File: config.mk
export PLATFORM = ihp-sg13g2
export DESIGN_NAME = golden_nonce_uart_tx
export DESIGN_NICKNAME = d
export VERILOG_FILES = /design/src/rtl/golden_nonce_uart_tx.sv
export SDC_FILE = /design/constraint.sdc
export NUM_CORES = 1
export LEC_CHECK = 0
export BUFFER_PORTS_ARGS = -buffer_cell sg13g2_buf_2
export CAP_MARGIN = 25
export CORE_MARGIN = 24
export CORE_UTILIZATION = 35
export DETAILED_ROUTE_END_ITERATION = 7
export HOLD_SLACK_MARGIN = 0.1
export RECOVER_POWER = 50
export SKIP_CTS_REPAIR_TIMING = 1
export SLEW_MARGIN = 10
export SYNTH_ARGS = -nofsm -noshare
export SYNTH_HDL_FRONTEND = slang
export SYNTH_SLANG_ARGS = --single-unit
export TNS_END_PERCENT = 10
File: constraint.sdc
create_clock -name hash_clk -period 1.71 [get_ports hash_clk]
set_input_delay 0.171 -clock hash_clk [delete_from_list [all_inputs] [get_ports hash_clk]]
set_output_delay 0.171 -clock hash_clk [all_outputs]
set_load 0.02 [all_outputs]
File: src/rtl/golden_nonce_uart_tx.sv
// Golden-nonce reporter: small FIFO of captured nonces streamed MSB byte first over UART 8N1.
// Optional build macro GOLDEN_NONCE_DEDUP_EN discards a nonce equal to the last one pushed.
module golden_nonce_uart_tx #(
    parameter int BAUD_DIV        = 434,
    parameter int FIFO_DEPTH_LOG2 = 2
) (
    input  logic        hash_clk,
    input  logic        reset_n,
    input  logic        gn_valid,
    input  logic [31:0] gn_nonce,
    output logic        uart_tx,
    output logic        tx_busy,
    output logic        overflow
);
    localparam int AW = FIFO_DEPTH_LOG2;
    localparam int DEPTH = 1 << AW;
    localparam logic [15:0] BAUD_LAST = 16'(BAUD_DIV - 1);

    typedef enum logic [1:0] {IDLE, START, DATA, STOP} state_t;

    state_t      state, state_nxt;
    logic [AW:0] wr_ptr, rd_ptr, wr_ptr_nxt, rd_ptr_nxt;
    logic [31:0] mem [DEPTH];
    logic [31:0] shreg, shreg_nxt;
    logic [15:0] baud_cnt, baud_cnt_nxt;
    logic [2:0]  bit_idx, bit_idx_nxt;
    logic [1:0]  byte_idx, byte_idx_nxt;
    logic [7:0]  cur_byte;
    logic        fifo_empty, fifo_full, pop, push_req, push, drop, baud_done;

    assign fifo_empty = (wr_ptr == rd_ptr);
    assign fifo_full  = (wr_ptr[AW] != rd_ptr[AW]) && (wr_ptr[AW-1:0] == rd_ptr[AW-1:0]);
    assign pop        = (state == IDLE) && !fifo_empty;

`ifdef GOLDEN_NONCE_DEDUP_EN
    logic [31:0] last_pushed;
    logic        last_valid;

    assign push_req = gn_valid && !(last_valid && (gn_nonce == last_pushed));

    always_ff @(posedge hash_clk or negedge reset_n) begin
        if (!reset_n) begin
            last_pushed <= 32'd0;
            last_valid  <= 1'b0;
        end else if (push) begin
            last_pushed <= gn_nonce;
            last_valid  <= 1'b1;
        end
    end
`else
    assign push_req = gn_valid;
`endif

    // A pop in the same cycle frees a slot, so a full FIFO can still accept.
    assign push       = push_req && (!fifo_full || pop);
    assign drop       = push_req && fifo_full && !pop;
    assign wr_ptr_nxt = wr_ptr + {{AW{1'b0}}, push};
    assign rd_ptr_nxt = rd_ptr + {{AW{1'b0}}, pop};
    assign baud_done  = (baud_cnt == BAUD_LAST);
    assign cur_byte   = shreg[31:24];

    always_comb begin
        state_nxt    = state;
        shreg_nxt    = shreg;
        baud_cnt_nxt = baud_cnt;
        bit_idx_nxt  = bit_idx;
        byte_idx_nxt = byte_idx;
        uart_tx      = 1'b1;
        case (state)
            IDLE: begin
                baud_cnt_nxt = 16'd0;
                if (!fifo_empty) begin
                    shreg_nxt    = mem[rd_ptr[AW-1:0]];
                    byte_idx_nxt = 2'd0;
                    bit_idx_nxt  = 3'd0;
                    state_nxt    = START;
                end
            end
            START: begin
                uart_tx = 1'b0;
                if (baud_done) begin
                    baud_cnt_nxt = 16'd0;
                    bit_idx_nxt  = 3'd0;
                    state_nxt    = DATA;
                end else begin
                    baud_cnt_nxt = baud_cnt + 16'd1;
                end
            end
            DATA: begin
                uart_tx = cur_byte[bit_idx];
                if (baud_done) begin
                    baud_cnt_nxt = 16'd0;
                    if (bit_idx == 3'd7) begin
                        state_nxt = STOP;
                    end else begin
                        bit_idx_nxt = bit_idx + 3'd1;
                    end
                end else begin
                    baud_cnt_nxt = baud_cnt + 16'd1;
                end
            end
            STOP: begin
                uart_tx = 1'b1;
                if (baud_done) begin
                    baud_cnt_nxt = 16'd0;
                    if (byte_idx != 2'd3) begin
                        shreg_nxt    = {shreg[23:0], 8'd0};
                        byte_idx_nxt = byte_idx + 2'd1;
                        state_nxt    = START;
                    end else begin
                        state_nxt = IDLE;
                    end
                end else begin
                    baud_cnt_nxt = baud_cnt + 16'd1;
                end
            end
            default: state_nxt = IDLE;
        endcase
    end

    always_ff @(posedge hash_clk or negedge reset_n) begin
        if (!reset_n) begin
            state    <= IDLE;
            wr_ptr   <= '0;
            rd_ptr   <= '0;
            shreg    <= 32'd0;
            baud_cnt <= 16'd0;
            bit_idx  <= 3'd0;
            byte_idx <= 2'd0;
            tx_busy  <= 1'b0;
            overflow <= 1'b0;
        end else begin
            state    <= state_nxt;
            wr_ptr   <= wr_ptr_nxt;
            rd_ptr   <= rd_ptr_nxt;
            shreg    <= shreg_nxt;
            baud_cnt <= baud_cnt_nxt;
            bit_idx  <= bit_idx_nxt;
            byte_idx <= byte_idx_nxt;
            tx_busy  <= (state_nxt != IDLE) || (wr_ptr_nxt != rd_ptr_nxt);
            overflow <= overflow | drop;
        end
    end

    always_ff @(posedge hash_clk) begin
        if (push) begin
            mem[wr_ptr[AW-1:0]] <= gn_nonce;
        end
    end
endmodule

==> results by group, run 1 <==
Floorplanning
  – # Taps: 0
  – IO Count: 38
  – Die Y-Extent: ~260 um
  – Starting Density: 0.3560
  – Total die area: 0.06913 mm^2
  – Rows: 56
  – Core ar.: about 0.045 mm^2
  – Die Wd: 262.9 um

GRT
  – Initial antenna violation count: 0
  – Congestion Overflow GR: 0
  – GRT Resource Usage Total: 0.05070
  – Largest net degree at the start of global routing: 17
  – Vias in the first global route: between 6000 and 7000
  – First-pass GRT wire length: just over 40 mm

Timing
  – Tcrit/Tclk final: 0.9398
  – Max-fanout violation count: 1
  – Pins Over Slew Limit: 0
  – Max Fclk: 622.2 MHz
  – Min Tclk post-route: about 1.6 ns
  – # setup viols final: 0
  – Relative slew slack: 0.7463
  – Least-Margin Pin Slew: roughly 0.64 ns
  – Final Skew: about 0.0036 ns
  – Final Hold Viols: 0
  – Total negative slack: 0 ns
  – Hold_ws: between 0.2 and 0.3 ns

Setup path
  – R2R Setup Slk: just over 0.1 ns
  – WP data required: slightly below 2 ns
  – CP arrival: around 1.9 ns
  – Worst reg-to-reg path cell count: 6
  – CP bufs+invs: 2
  – CP cell instances: buf_1, buf_1, mux4_1, and2_1, a21oi_1, o21ai_1
  – FF-to-FF Start: rd_ptr[0]$_DFF_PN0_
  – CP max stage cell: buf_1
  – Crit-path most repeated cell: buf_1
  – Delay-heaviest family, CP: buffers and inverters
  – Critical Path Fanout Max: 8
  – CP peak stage delay: between 0.4 and 0.5 ns
  – CP Launch Type: flop
  – Setup CP Type: flop to flop
  – Crit end category: flop
  – FF-to-FF End: shreg[30]$_DFFE_PN0P_

Placed design
  – Cell Area, Placed: 0.01742 mm^2
  – I/O Buffers: 37
  – Global placer's final weighted congestion: 0.4624
  – DP HPWL: 18.95 mm

Power and ir drop
  – Pwr/cell area: around 940 mW/mm^2
  – Combinational share of power: 0.255
  – Power, Total: approximately 18000 uW
  – Internal Power: 14340 uW
  – Net Switching: approximately 4000 uW
  – Max VDD drop: 14020 uV
  – Reg power frac: 0.519
  – Switch share: 0.2141
  – Leakage: 1.755 uW
  – Clock power frac: 0.227

Final layout
  – Share of cells above drive strength 1: 0.1054
  – Area Growth Syn to Fin: 20.46%
  – # diodes: 0
  – NumNets Final: ~990
  – Fill count: ~2600
  – Final Instance Area: just under 0.02 mm^2

Clock network
  – CTS buffer count: 49
  – Htree depth: 5
  – Worst-skew pair later-pin latency: between 0.3 and 0.4 ns
  – CTS tree: done
  – Clock Tree Buf Depth: 3
  – Clk sinks: around 190
  – CTS Root Cell: buf_8
  – Clk pin slew, worst setup/hold paths: ~0.030 ns

Hold path
  – HP Class: flop to flop
  – Worst hold start: byte_idx[1]$_DFFE_PN0P_
  – Worst Hold Path EP: byte_idx[1]$_DFFE_PN0P_
  – Worst Hold Depth: 2

Drt
  – Via density: ~5.9
  – Post-DRT Antenna Nets: 0
  – Metal4 WL post-DR: roughly 190 um
  – Vias: approximately 5600
  – Detailed Route WL: roughly 26 mm
  – WL Metal2: roughly 14 mm
  – Metal3 WL: between 10 and 15 mm
  – TritonRoute pass-1 iters: 4
  – WL per Instance: 27.22 um
  – Starting DRT DRC Count: 140
  – DRC viols: 0

Synthesis
  – Mean post-synth cell area: around 24 um^2
  – Cells after Synth: roughly 670
  – Share of the synthesized area in the top cell type: 0.5787
  – Synth warn: 1
  – Register area share after synthesis: 0.5787
  – Main area contributors after synthesis: dfrbpq_1 (58%), mux2_1 (15%), mux4_1 (8.0%), o21ai_1 (1.9%), buf_8 (1.9%)
  – Yosys cell types: 33
  – Cell Area, Synth: ~0.016 mm^2
  – Top cell type by total area after synthesis: dfrbpq_1
  – FF+latch count, synth: ~190

Run
  – Max-Cap Viols: 0

Run status
  – Failing checks: max-fanout violations
  – Outcome: finished, violations left
how the worst max path moves through the flow:
stage	startpoint	end	cells past startpoint
2_1_floorplan	rd_ptr[0]$_DFF_PN0_	shreg[2]$_DFFE_PN0P_	6
3_3_place_gp	rd_ptr[0]$_DFF_PN0_	shreg[30]$_DFFE_PN0P_	6
3_5_place_dp	rd_ptr[1]$_DFF_PN0_	shreg[30]$_DFFE_PN0P_	7
4_1_cts	rd_ptr[1]$_DFF_PN0_	shreg[30]$_DFFE_PN0P_	7
5_1_grt	rd_ptr[0]$_DFF_PN0_	shreg[30]$_DFFE_PN0P_	6
6_report	rd_ptr[0]$_DFF_PN0_	shreg[30]$_DFFE_PN0P_	6
metrics by stage:
stage                     cells  utilization  worst slack (ns)
after floorplan             801            -            0.3768
after global placement      865       0.3835            0.1108
after detailed placement    865       0.3835           0.09190
after CTS                   915       0.4168           0.07952
after global routing        949       0.4288         -0.008745
final                       949       0.4288            0.1029
per-layer routing:
layer / GRT usage / share of wire / vias to the layer above
Metal3: 0.08526 / 0.46 / 38
Metal1: - / - / 3010
Metal4: 0 / 0.0074 / 0
Metal2: 0.1210 / 0.54 / 2545
Metal5: 0 / 0 / -
Yosys cell counts:
master      n
dfrbpq_1  191
nor4_1      3
buf_8      13
a22oi_1    10
nor2_1     22
a21oi_1    31
buf_4       4
buf_1      20
and3_1      3
o21ai_1    34
xor2_1     14
and2_1     31
a21oi_2     1
nand3_1    12
inv_1      17
or2_1       4
a221oi_1    4
and4_1      4
nand4_1     4
nand2b_1    3
nor3_1      4
or3_1       1
nor2b_1     5
nand2_1    41
mux4_1     34
mux2_1    130
nor3_2      1
a21o_1      3
buf_2      14
nand3b_1    2
tiehi       1
or4_1       1
xnor2_1    12
sequential cells by signal, summed over array words and instances, names as in the netlist:
name,count
baud_cnt,16
bit_idx,3
byte_idx,2
mem,128
overflow,1
rd_ptr,3
shreg,32
state,2
tx_busy,1
wr_ptr,3
kinds of logic after synthesis:
| kind of cell | count (synthesis) | synth area share |
|---|---|---|
| buf+inv | 68 | 0.04511 |
| flops | 191 | 0.5787 |
| mux | 164 | 0.2260 |
| simple gates | 141 | 0.07631 |
| other cells | 1 | 0.0004489 |
| compound gates | 83 | 0.05003 |
| xor+xnor | 26 | 0.02334 |
power groups by stage:
stage	logic, uW	clock network, uW	registers [uW]
4_1_cts	4660	4190	9500
3_5_place_dp	4620	0	9540
5_1_grt	5080	4390	9640
2_1_floorplan	3920	0	9250
3_3_place_gp	4580	0	9520
6_report	4650	4140	9470
final cells by class:
type | count | area, um^2 | area share
multi-input cells | 414 | 6075 | 0.3119
tie cells | 128 | 929.0 | 0.04770
clock inverters | 1 | 5.443 | 0.0002795
inverters | 17 | 92.53 | 0.004751
repair buffers | 149 | 1513 | 0.07770
flip-flops and latches | 191 | 9357 | 0.4804
clock buffers | 49 | 1504 | 0.07723
layout by cell type, fill, tap and decap left out, types with 5 or more instances in the layout:
| cell type | n |
|---|---|
| a21oi_1 | 31 |
| a22oi_1 | 10 |
| and2_1 | 31 |
| buf_1 | 66 |
| buf_16 | 16 |
| buf_2 | 46 |
| buf_8 | 35 |
| dfrbpq_1 | 191 |
| dlygate4sd3_1 | 34 |
| inv_1 | 18 |
| mux2_1 | 130 |
| mux4_1 | 34 |
| nand2_1 | 41 |
| nand3_1 | 12 |
| nor2_1 | 22 |
| nor2b_1 | 5 |
| o21ai_1 | 34 |
| tiehi | 128 |
| xnor2_1 | 12 |
| xor2_1 | 14 |
worst min-delay path, cell delays in order (launching register included):
cell and delay (ns):
dfrbpq_1 0.17, a21oi_1 0.04, nor2_1 0.03
(Power assumes the default switching activity.)
==> run 2, diff against run 1 <==
--- a/config.mk
+++ b/config.mk
@@ -5,6 +5,7 @@
 export SDC_FILE = /design/constraint.sdc
 export NUM_CORES = 1
 export LEC_CHECK = 0
+export ABC_AREA = 1
 export BUFFER_PORTS_ARGS = -buffer_cell sg13g2_buf_2
 export CAP_MARGIN = 25
 export CORE_MARGIN = 24
==> run 2 against run 1 <==
  * The run still ends with max-fanout violations unresolved
  * Global-route usage is 0.28 points higher
  * Sequential cell count is the same
  * Sequential power down 11%
  * Power is 20% lower
  * Synthesized area hardly changed
==> results by group, run 2 <==
Placed design
  – Dpl ws: 0.2110 ns (+0.1191 ns)
  – DP HPWL: 20.69 mm (+9.2%)
  – Cell Area, Placed: 0.01777 mm^2 (+2.0%)
  – I/O Buffers: 37 (unchanged)
  – Global placer's final weighted congestion: 0.4799 (+3.8%)

Clock network
  – CTS Root Cell: buf_8
  – CTS buffer count: 49 (unchanged)
  – Clock Tree Buf Depth: 3 (unchanged)
  – Htree depth: 5 (unchanged)
  – Clk pin slew, worst setup/hold paths: 0.03 ns (about the same)
  – CTS tree: done
  – Clk sinks: 191 (unchanged)
  – Worst-skew pair later-pin latency: 0.37 ns (about the same)

Setup path
  – FF-to-FF Start: baud_cnt[0]$_DFF_PN0_
  – Critical Path Fanout Max: 5 (-3)
  – WP data required: 1.96 ns (about the same)
  – CP arrival: 1.75 ns (-0.10 ns)
  – FF-to-FF End: baud_cnt[15]$_DFF_PN0_
  – Crit end category: flop
  – CP cell instances: nand2_2, nor3_2, nand3_1, nor3_1, nand3_1, nor3_2, nand2_2, nand2b_2, nor2b_2
  – R2R Setup Slk: 0.21 ns (+0.11 ns)
  – Setup CP Type: flop to flop
  – Worst reg-to-reg path cell count: 9 (+3)
  – CP max stage cell: nor3_1
  – CP Launch Type: flop
  – CP peak stage delay: 0.23 ns (-0.20 ns)

Hold path
  – HP Class: flop to flop
  – Worst Hold Path EP: overflow$_DFF_PN0_
  – Worst Hold Depth: 1 (-1)
  – Worst hold start: overflow$_DFF_PN0_

Floorplanning
  – Rows: 56 (unchanged)
  – # Taps: 0 (unchanged)
  – Die Wd: 262.9 um (about the same)
  – Core ar.: 0.04542 mm^2 (unchanged)
  – IO Count: 38 (unchanged)
  – Starting Density: 0.3560 (about the same)
  – Total die area: 0.06914 mm^2 (about the same)
  – Die Y-Extent: 262.9 um (about the same)

Drt
  – Vias: 7139 (+28%)
  – Metal4 WL post-DR: 342 um (+80%)
  – Metal3 WL: 12.16 mm (+3.0%)
  – TritonRoute pass-1 iters: 4 (unchanged)
  – DRC viols: 0 (unchanged)
  – WL Metal2: 15.05 mm (+8.8%)
  – Via density: 5.380 (-8.7%)
  – Detailed Route WL: 27.56 mm (+6.7%)
  – Starting DRT DRC Count: 246 (+76%)
  – Post-DRT Antenna Nets: 0 (unchanged)
  – WL per Instance: 20.77 um (-24%)

Timing
  – Total negative slack: 0 ns (unchanged)
  – Final Hold Viols: 0 (unchanged)
  – Final Skew: 0.004926 ns (+0.001331 ns)
  – Max-fanout violation count: 1 (unchanged)
  – Relative slew slack: 0.9007 (+0.1544)
  – Setup WS post-layout: 0.2121 ns (+0.1092 ns)
  – RSZ-0062 raised after global routing: false
  – Tcrit/Tclk final: 0.8760 (-0.06384)
  – Pins Over Slew Limit: 0 (unchanged)
  – # setup viols final: 0 (unchanged)
  – Least-Margin Pin Slew: 0.2489 ns (-0.3871 ns)
  – Min Tclk post-route: 1.498 ns (-0.1092 ns)
  – Max Fclk: 667.6 MHz (+7.3%)

Final layout
  – Most frequent cells in the layout: o21ai_1 (254), dfrbpq_1 (191), nand2_1 (180)
  – Max FFs per register: 128 (unchanged)
  – Share of cells above drive strength 1: 0.07837 (-0.02700)
  – # diodes: 0 (unchanged)
  – Commonest non-fill, non-tap cell in the layout: o21ai_1
  – NumNets Final: 1363 (+38%)
  – Area Growth Syn to Fin: 22.61%
  – Fill count: 2761 (+4.8%)
  – Final Instance Area: 0.01983 mm^2 (+1.8%)

Synthesis
  – Yosys cell types: 27 (-18%)
  – Cell Area, Synth: 0.01617 mm^2 (about the same)
  – Register area share after synthesis: 0.5787 (about the same)
  – Top FF cell, synth: dfrbpq_1
  – Most common cell in the netlist: o21ai_1
  – FF+latch count, synth: 191 (unchanged)
  – Top cell type by total area after synthesis: dfrbpq_1
  – Cells after Synth: 1030 (+53%)
  – Share of the synthesized area in the top cell type: 0.5787 (about the same)
  – Mean post-synth cell area: 15.70 um^2 (-35%)
  – Main area contributors after synthesis: dfrbpq_1 (58%), o21ai_1 (14%), nand2_1 (8.1%), inv_1 (4.8%), a21oi_1 (3.5%)
  – Synth warn: 1 (unchanged)
  – Commonest cells post-synth: o21ai_1 (254), dfrbpq_1 (191), nand2_1 (181)

Power and ir drop
  – Reg power frac: 0.575 (+0.056)
  – Switch share: 0.2085 (-0.005639)
  – Max VDD drop: 12810 uV (-8.6%)
  – Internal Power: 11590 uW (-19%)
  – Clock power frac: 0.282 (+0.055)
  – Combinational share of power: 0.143 (-0.112)
  – Leakage: 1.706 uW (-2.8%)
  – Pwr/cell area: 738.4 mW/mm^2 (-21%)
  – Net Switching: 3052 uW (-22%)

Run
  – Max-Cap Viols: 0 (unchanged)

GRT
  – Vias in the first global route: 7250 (+19%)
  – Largest net degree at the start of global routing: 17 (unchanged)
  – First-pass GRT wire length: 44.29 mm (+8.5%)
  – Initial antenna violation count: 0 (unchanged)
  – GRT Resource Usage Total: 0.05347 (+0.002769)
  – Congestion Overflow GR: 0 (unchanged)

Run status
  – Failing checks: max-fanout violations
  – Outcome: finished, violations left
run 2: cell type report:
| type | instances | area, um^2 | share of cell area |
|---|---|---|---|
| clock buffer | 49 | 1504 | 0.07587 |
| sequential | 191 | 9357 | 0.4720 |
| clock inverter | 1 | 5.443 | 0.0002745 |
| tie | 128 | 929.0 | 0.04686 |
| inverter | 144 | 783.8 | 0.03954 |
| multi-input combinational | 629 | 5474 | 0.2761 |
| timing repair buffer | 185 | 1773 | 0.08941 |
run 2: metal layers:
layer	vias up	share of wire	GRT usage
Metal1	3972	-	-
Metal2	3102	0.55	0.1290
Metal3	65	0.44	0.08881
Metal4	0	0.012	0
Metal5	-	0	0
run 2: worst max-delay path by stage:
stage	cells after the start	endpoint	from	slack (ns)
floorplan	10	shreg[24]$_DFFE_PN0P_	rd_ptr[1]$_DFF_PN0_	0.48
global placement	9	mem[3][7]$_DFFE_PP_	state[0]$_DFF_PN0_	0.24
detailed placement	9	mem[3][25]$_DFFE_PP_	state[0]$_DFF_PN0_	0.21
CTS	9	mem[3][1]$_DFFE_PP_	state[0]$_DFF_PN0_	0.21
global route	10	mem[2][14]$_DFFE_PP_	wr_ptr[1]$_DFF_PN0_	0.04
finish	9	baud_cnt[15]$_DFF_PN0_	baud_cnt[0]$_DFF_PN0_	0.21
run 2: power by group through the flow:
stage / clock network, uW / logic [uW] / registers [uW]
2_1_floorplan: 0 / 1540 / 8330
3_3_place_gp: 0 / 1980 / 8450
3_5_place_dp: 0 / 2050 / 8470
4_1_cts: 4190 / 2070 / 8430
5_1_grt: 4370 / 2440 / 8520
6_report: 4130 / 2100 / 8410
run 2: cells by family (layout without fill, tap and decap cells):
family,after synthesis,count (layout),share of synthesized area
AOI/OAI and AO/OA,319,319,0.1794
and+or+nand+nor,292,292,0.1418
buffers and inverters,209,379,0.08214
DFF,191,191,0.5787
xor gates and xnor gates,12,12,0.01077
muxes,6,6,0.006733
other,1,128,0.0004488
run 2: critical path, delay by kind of cell (launching register included):
family | cells | cell delay, ns
AND/OR/NAND/NOR | 9 | 1.18
flip-flops | 1 | 0.21
run 2: stage by stage:
step / power [uW] / util / hold WS (ns) / instances
global placement: 10430 / 0.3913 / 0.2778 / 1243
floorplan: 9863 / - / 0.2679 / 1157
detailed placement: 10520 / 0.3913 / 0.2810 / 1243
finish: 14640 / 0.4365 / 0.2807 / 1327
global route: 15330 / 0.4365 / 0.2974 / 1327
CTS: 14680 / 0.4246 / -0.01310 / 1293
==> run 3, diff against run 2 <==
--- a/config.mk
+++ b/config.mk
@@ -6,7 +6,8 @@
 export NUM_CORES = 1
 export LEC_CHECK = 0
 export ABC_AREA = 1
-export BUFFER_PORTS_ARGS = -buffer_cell sg13g2_buf_2
+export ABC_CLOCK_PERIOD_IN_PS = 1710
+export BUFFER_PORTS_ARGS = -buffer_cell sg13g2_buf_4
 export CAP_MARGIN = 25
 export CORE_MARGIN = 24
 export CORE_UTILIZATION = 35
==> run 3 against run 2 <==
  * The flow still finishes with violations (max-fanout violations)
  * Clock skew is essentially flat
  * Combinational power about the same
  * Sequential power about the same
  * Non-clock buffer count is 5 higher
  * Routed wire length up 1.4%
  * Cell count increased by 0.38%
  * Register-to-register slack got worse by 0.03 ns
  * Final area increased by 1.0%
  * Die area unchanged
==> results by group, run 3 (synthesis results as in run 2) <==
Setup path
  – WP data required: 1.95 ns (about the same)
  – CP Launch Type: flop
  – Critical Path Fanout Max: 8 (+3)
  – CP peak stage delay: 0.22 ns (about the same)
  – FF-to-FF Start: wr_ptr[1]$_DFF_PN0_
  – CP bufs+invs: 4 (+4)
  – Launch point of the worst path: wr_ptr[1]$_DFF_PN0_
  – Setup CP Type: flop to flop
  – CP arrival: 1.77 ns (+0.02 ns)
  – CP cell instances: xor2_1, nor2_1, nand3_1, nand3_1, inv_1, nand2_1, buf_2, buf_1, buf_1, nand2_1, o21ai_1
  – Delay-heaviest family, CP: buffers and inverters
  – CP max stage cell: dfrbpq_1
  – Crit end category: flop

Power and ir drop
  – Pwr/cell area: 732.7 mW/mm^2 (-0.78%)
  – Leakage: 1.697 uW (-0.51%)
  – Power, Total: 14670 uW (+0.21%)
  – Max VDD drop: 14720 uV (+15%)

Floorplanning
  – Die Y-Extent: 262.9 um (unchanged)
  – # Taps: 0 (unchanged)
  – Core ar.: 0.04542 mm^2 (unchanged)
  – Rows: 56 (unchanged)
  – Die Wd: 262.9 um (unchanged)
  – Starting Density: 0.3560 (unchanged)
  – IO Count: 38 (unchanged)
  – Total die area: 0.06914 mm^2 (unchanged)

Timing
  – Hold_ws: 0.2776 ns (-0.003091 ns)
  – Final Hold Viols: 0 (unchanged)
  – Pins Over Slew Limit: 0 (unchanged)
  – Relative slew slack: 0.8929 (-0.007860)
  – # setup viols final: 0 (unchanged)
  – Final Skew: 0.005187 ns (+0.0002605 ns)
  – Max Fclk: 652.6 MHz (-2.2%)
  – Min Tclk post-route: 1.532 ns (+0.03429 ns)
  – RSZ-0062 raised after global routing: false
  – Total negative slack: 0 ns (unchanged)
  – Max-fanout violation count: 1 (unchanged)
  – Least-Margin Pin Slew: 0.2686 ns (+0.01971 ns)
  – Tcrit/Tclk final: 0.8960 (+0.02005)

Final layout
  – Multi-input gate area: 0.005470 mm^2 (about the same)
  – Commonest non-fill, non-tap cell in the layout: o21ai_1
  – NumNets Final: 1368 (+0.37%)
  – Area Growth Syn to Fin: 23.83%
  – Max FFs per register: 128 (unchanged)
  – Sequential cell area: 0.009357 mm^2 (unchanged)
  – Fill count: 2762 (+0.036%)
  – Final Util: 0.4409 (+0.004355)
  – # diodes: 0 (unchanged)
  – Most frequent cells in the layout: o21ai_1 (254), dfrbpq_1 (191), nand2_1 (181)
  – Share of cells above drive strength 1: 0.07282 (-0.005549)

GRT
  – First-pass GRT wire length: 44.14 mm (-0.33%)
  – Vias in the first global route: 7196 (-0.74%)
  – Congestion Overflow GR: 0 (unchanged)
  – GRT Resource Usage Total: 0.05390 (+0.0004292)
  – Largest net degree at the start of global routing: 17 (unchanged)
  – Initial antenna violation count: 0 (unchanged)

Hold path
  – Worst hold start: overflow$_DFF_PN0_
  – HP Class: flop to flop

Drt
  – Vias: 7221 (+1.1%)
  – Detailed Route WL: 27.94 mm (+1.4%)
  – TritonRoute pass-1 iters: 4 (unchanged)
  – Via density: 5.421 (+0.77%)
  – Starting DRT DRC Count: 345 (+40%)
  – Max layer used: Metal5
  – WL per Instance: 20.98 um (+1.0%)
  – DRC viols: 0 (unchanged)
  – WL Metal2: 15.28 mm (+1.5%)
  – Post-DRT Antenna Nets: 0 (unchanged)
  – Metal4 WL post-DR: 511 um (+49%)
  – Metal3 WL: 12.14 mm (-0.15%)

Clock network
  – Clock Tree Buf Depth: 3 (unchanged)
  – CTS buffer count: 49 (unchanged)
  – CTS tree: done
  – CTS Root Cell: buf_8
  – Htree depth: 5 (unchanged)
  – Clk sinks: 191 (unchanged)
  – Clk pin slew, worst setup/hold paths: 0.03 ns (about the same)
  – Worst-skew pair later-pin latency: 0.37 ns (about the same)

Placed design
  – DP HPWL: 21.29 mm (+2.9%)
  – I/O Buffers: 37 (unchanged)
  – Global placer's final weighted congestion: 0.4796 (about the same)

Run status
  – Outcome: finished, violations left
  – Failing checks: max-fanout violations

Run
  – Max-Cap Viols: 0 (unchanged)
## run 3: cell count changes in the layout (fill, tap and decap cells not counted), sizes merged
cell,delta
buf,+5
## run 3: power breakdown
part / internal (uW) / switching (uW)
logic: 865 / 1260
clock network: 2780 / 1350
registers: 7970 / 454
total: 11600 / 3060
## run 3: path summary, 6_finish.rpt
path,slack [ns],to,depth (start not counted)
worst max register to register,0.18,mem[1][27]$_DFFE_PP_,11
min in group asynchronous,0.43,baud_cnt[2]$_DFF_PN0_,2
worst min-delay path,0.28,overflow$_DFF_PN0_,1
max in group asynchronous,0.77,shreg[2]$_DFFE_PN0P_,4
worst min register to register,0.28,overflow$_DFF_PN0_,1
worst max-delay path,0.18,mem[1][27]$_DFFE_PP_,11
## run 3: layout make-up
class / instances / area share
inverter: 144 / 0.03914
clock inverter: 1 / 0.0002718
sequential: 191 / 0.4673
timing repair buffer: 190 / 0.09859
tie: 128 / 0.04639
multi-input combinational: 629 / 0.2732
clock buffer: 49 / 0.07512
## run 3: per-layer routing
| metal | vias to the layer above | global-route usage |
|---|---|---|
| Metal1 | 3970 | - |
| Metal3 | 95 | 0.08674 |
| Metal5 | - | 0 |
| Metal2 | 3154 | 0.1336 |
| Metal4 | 2 | 0 |
## run 3: per-stage QoR
stage                     area [um^2]  cells  setup WS, ns
final                           20020   1332        0.1778
after global routing            20020   1332       0.02990
after CTS                       19540   1298        0.1846
after detailed placement        18040   1248        0.2107
after global placement          18040   1248        0.2750
after floorplan                 17090   1157        0.4834
## run 3: worst reg2reg max path: stages, from the launching register on
cell	delay (ns)
dfrbpq_1	0.22
xor2_1	0.13
nor2_1	0.10
nand3_1	0.13
nand3_1	0.10
inv_1	0.06
nand2_1	0.06
buf_2	0.16
buf_1	0.13
buf_1	0.17
nand2_1	0.09
o21ai_1	0.05
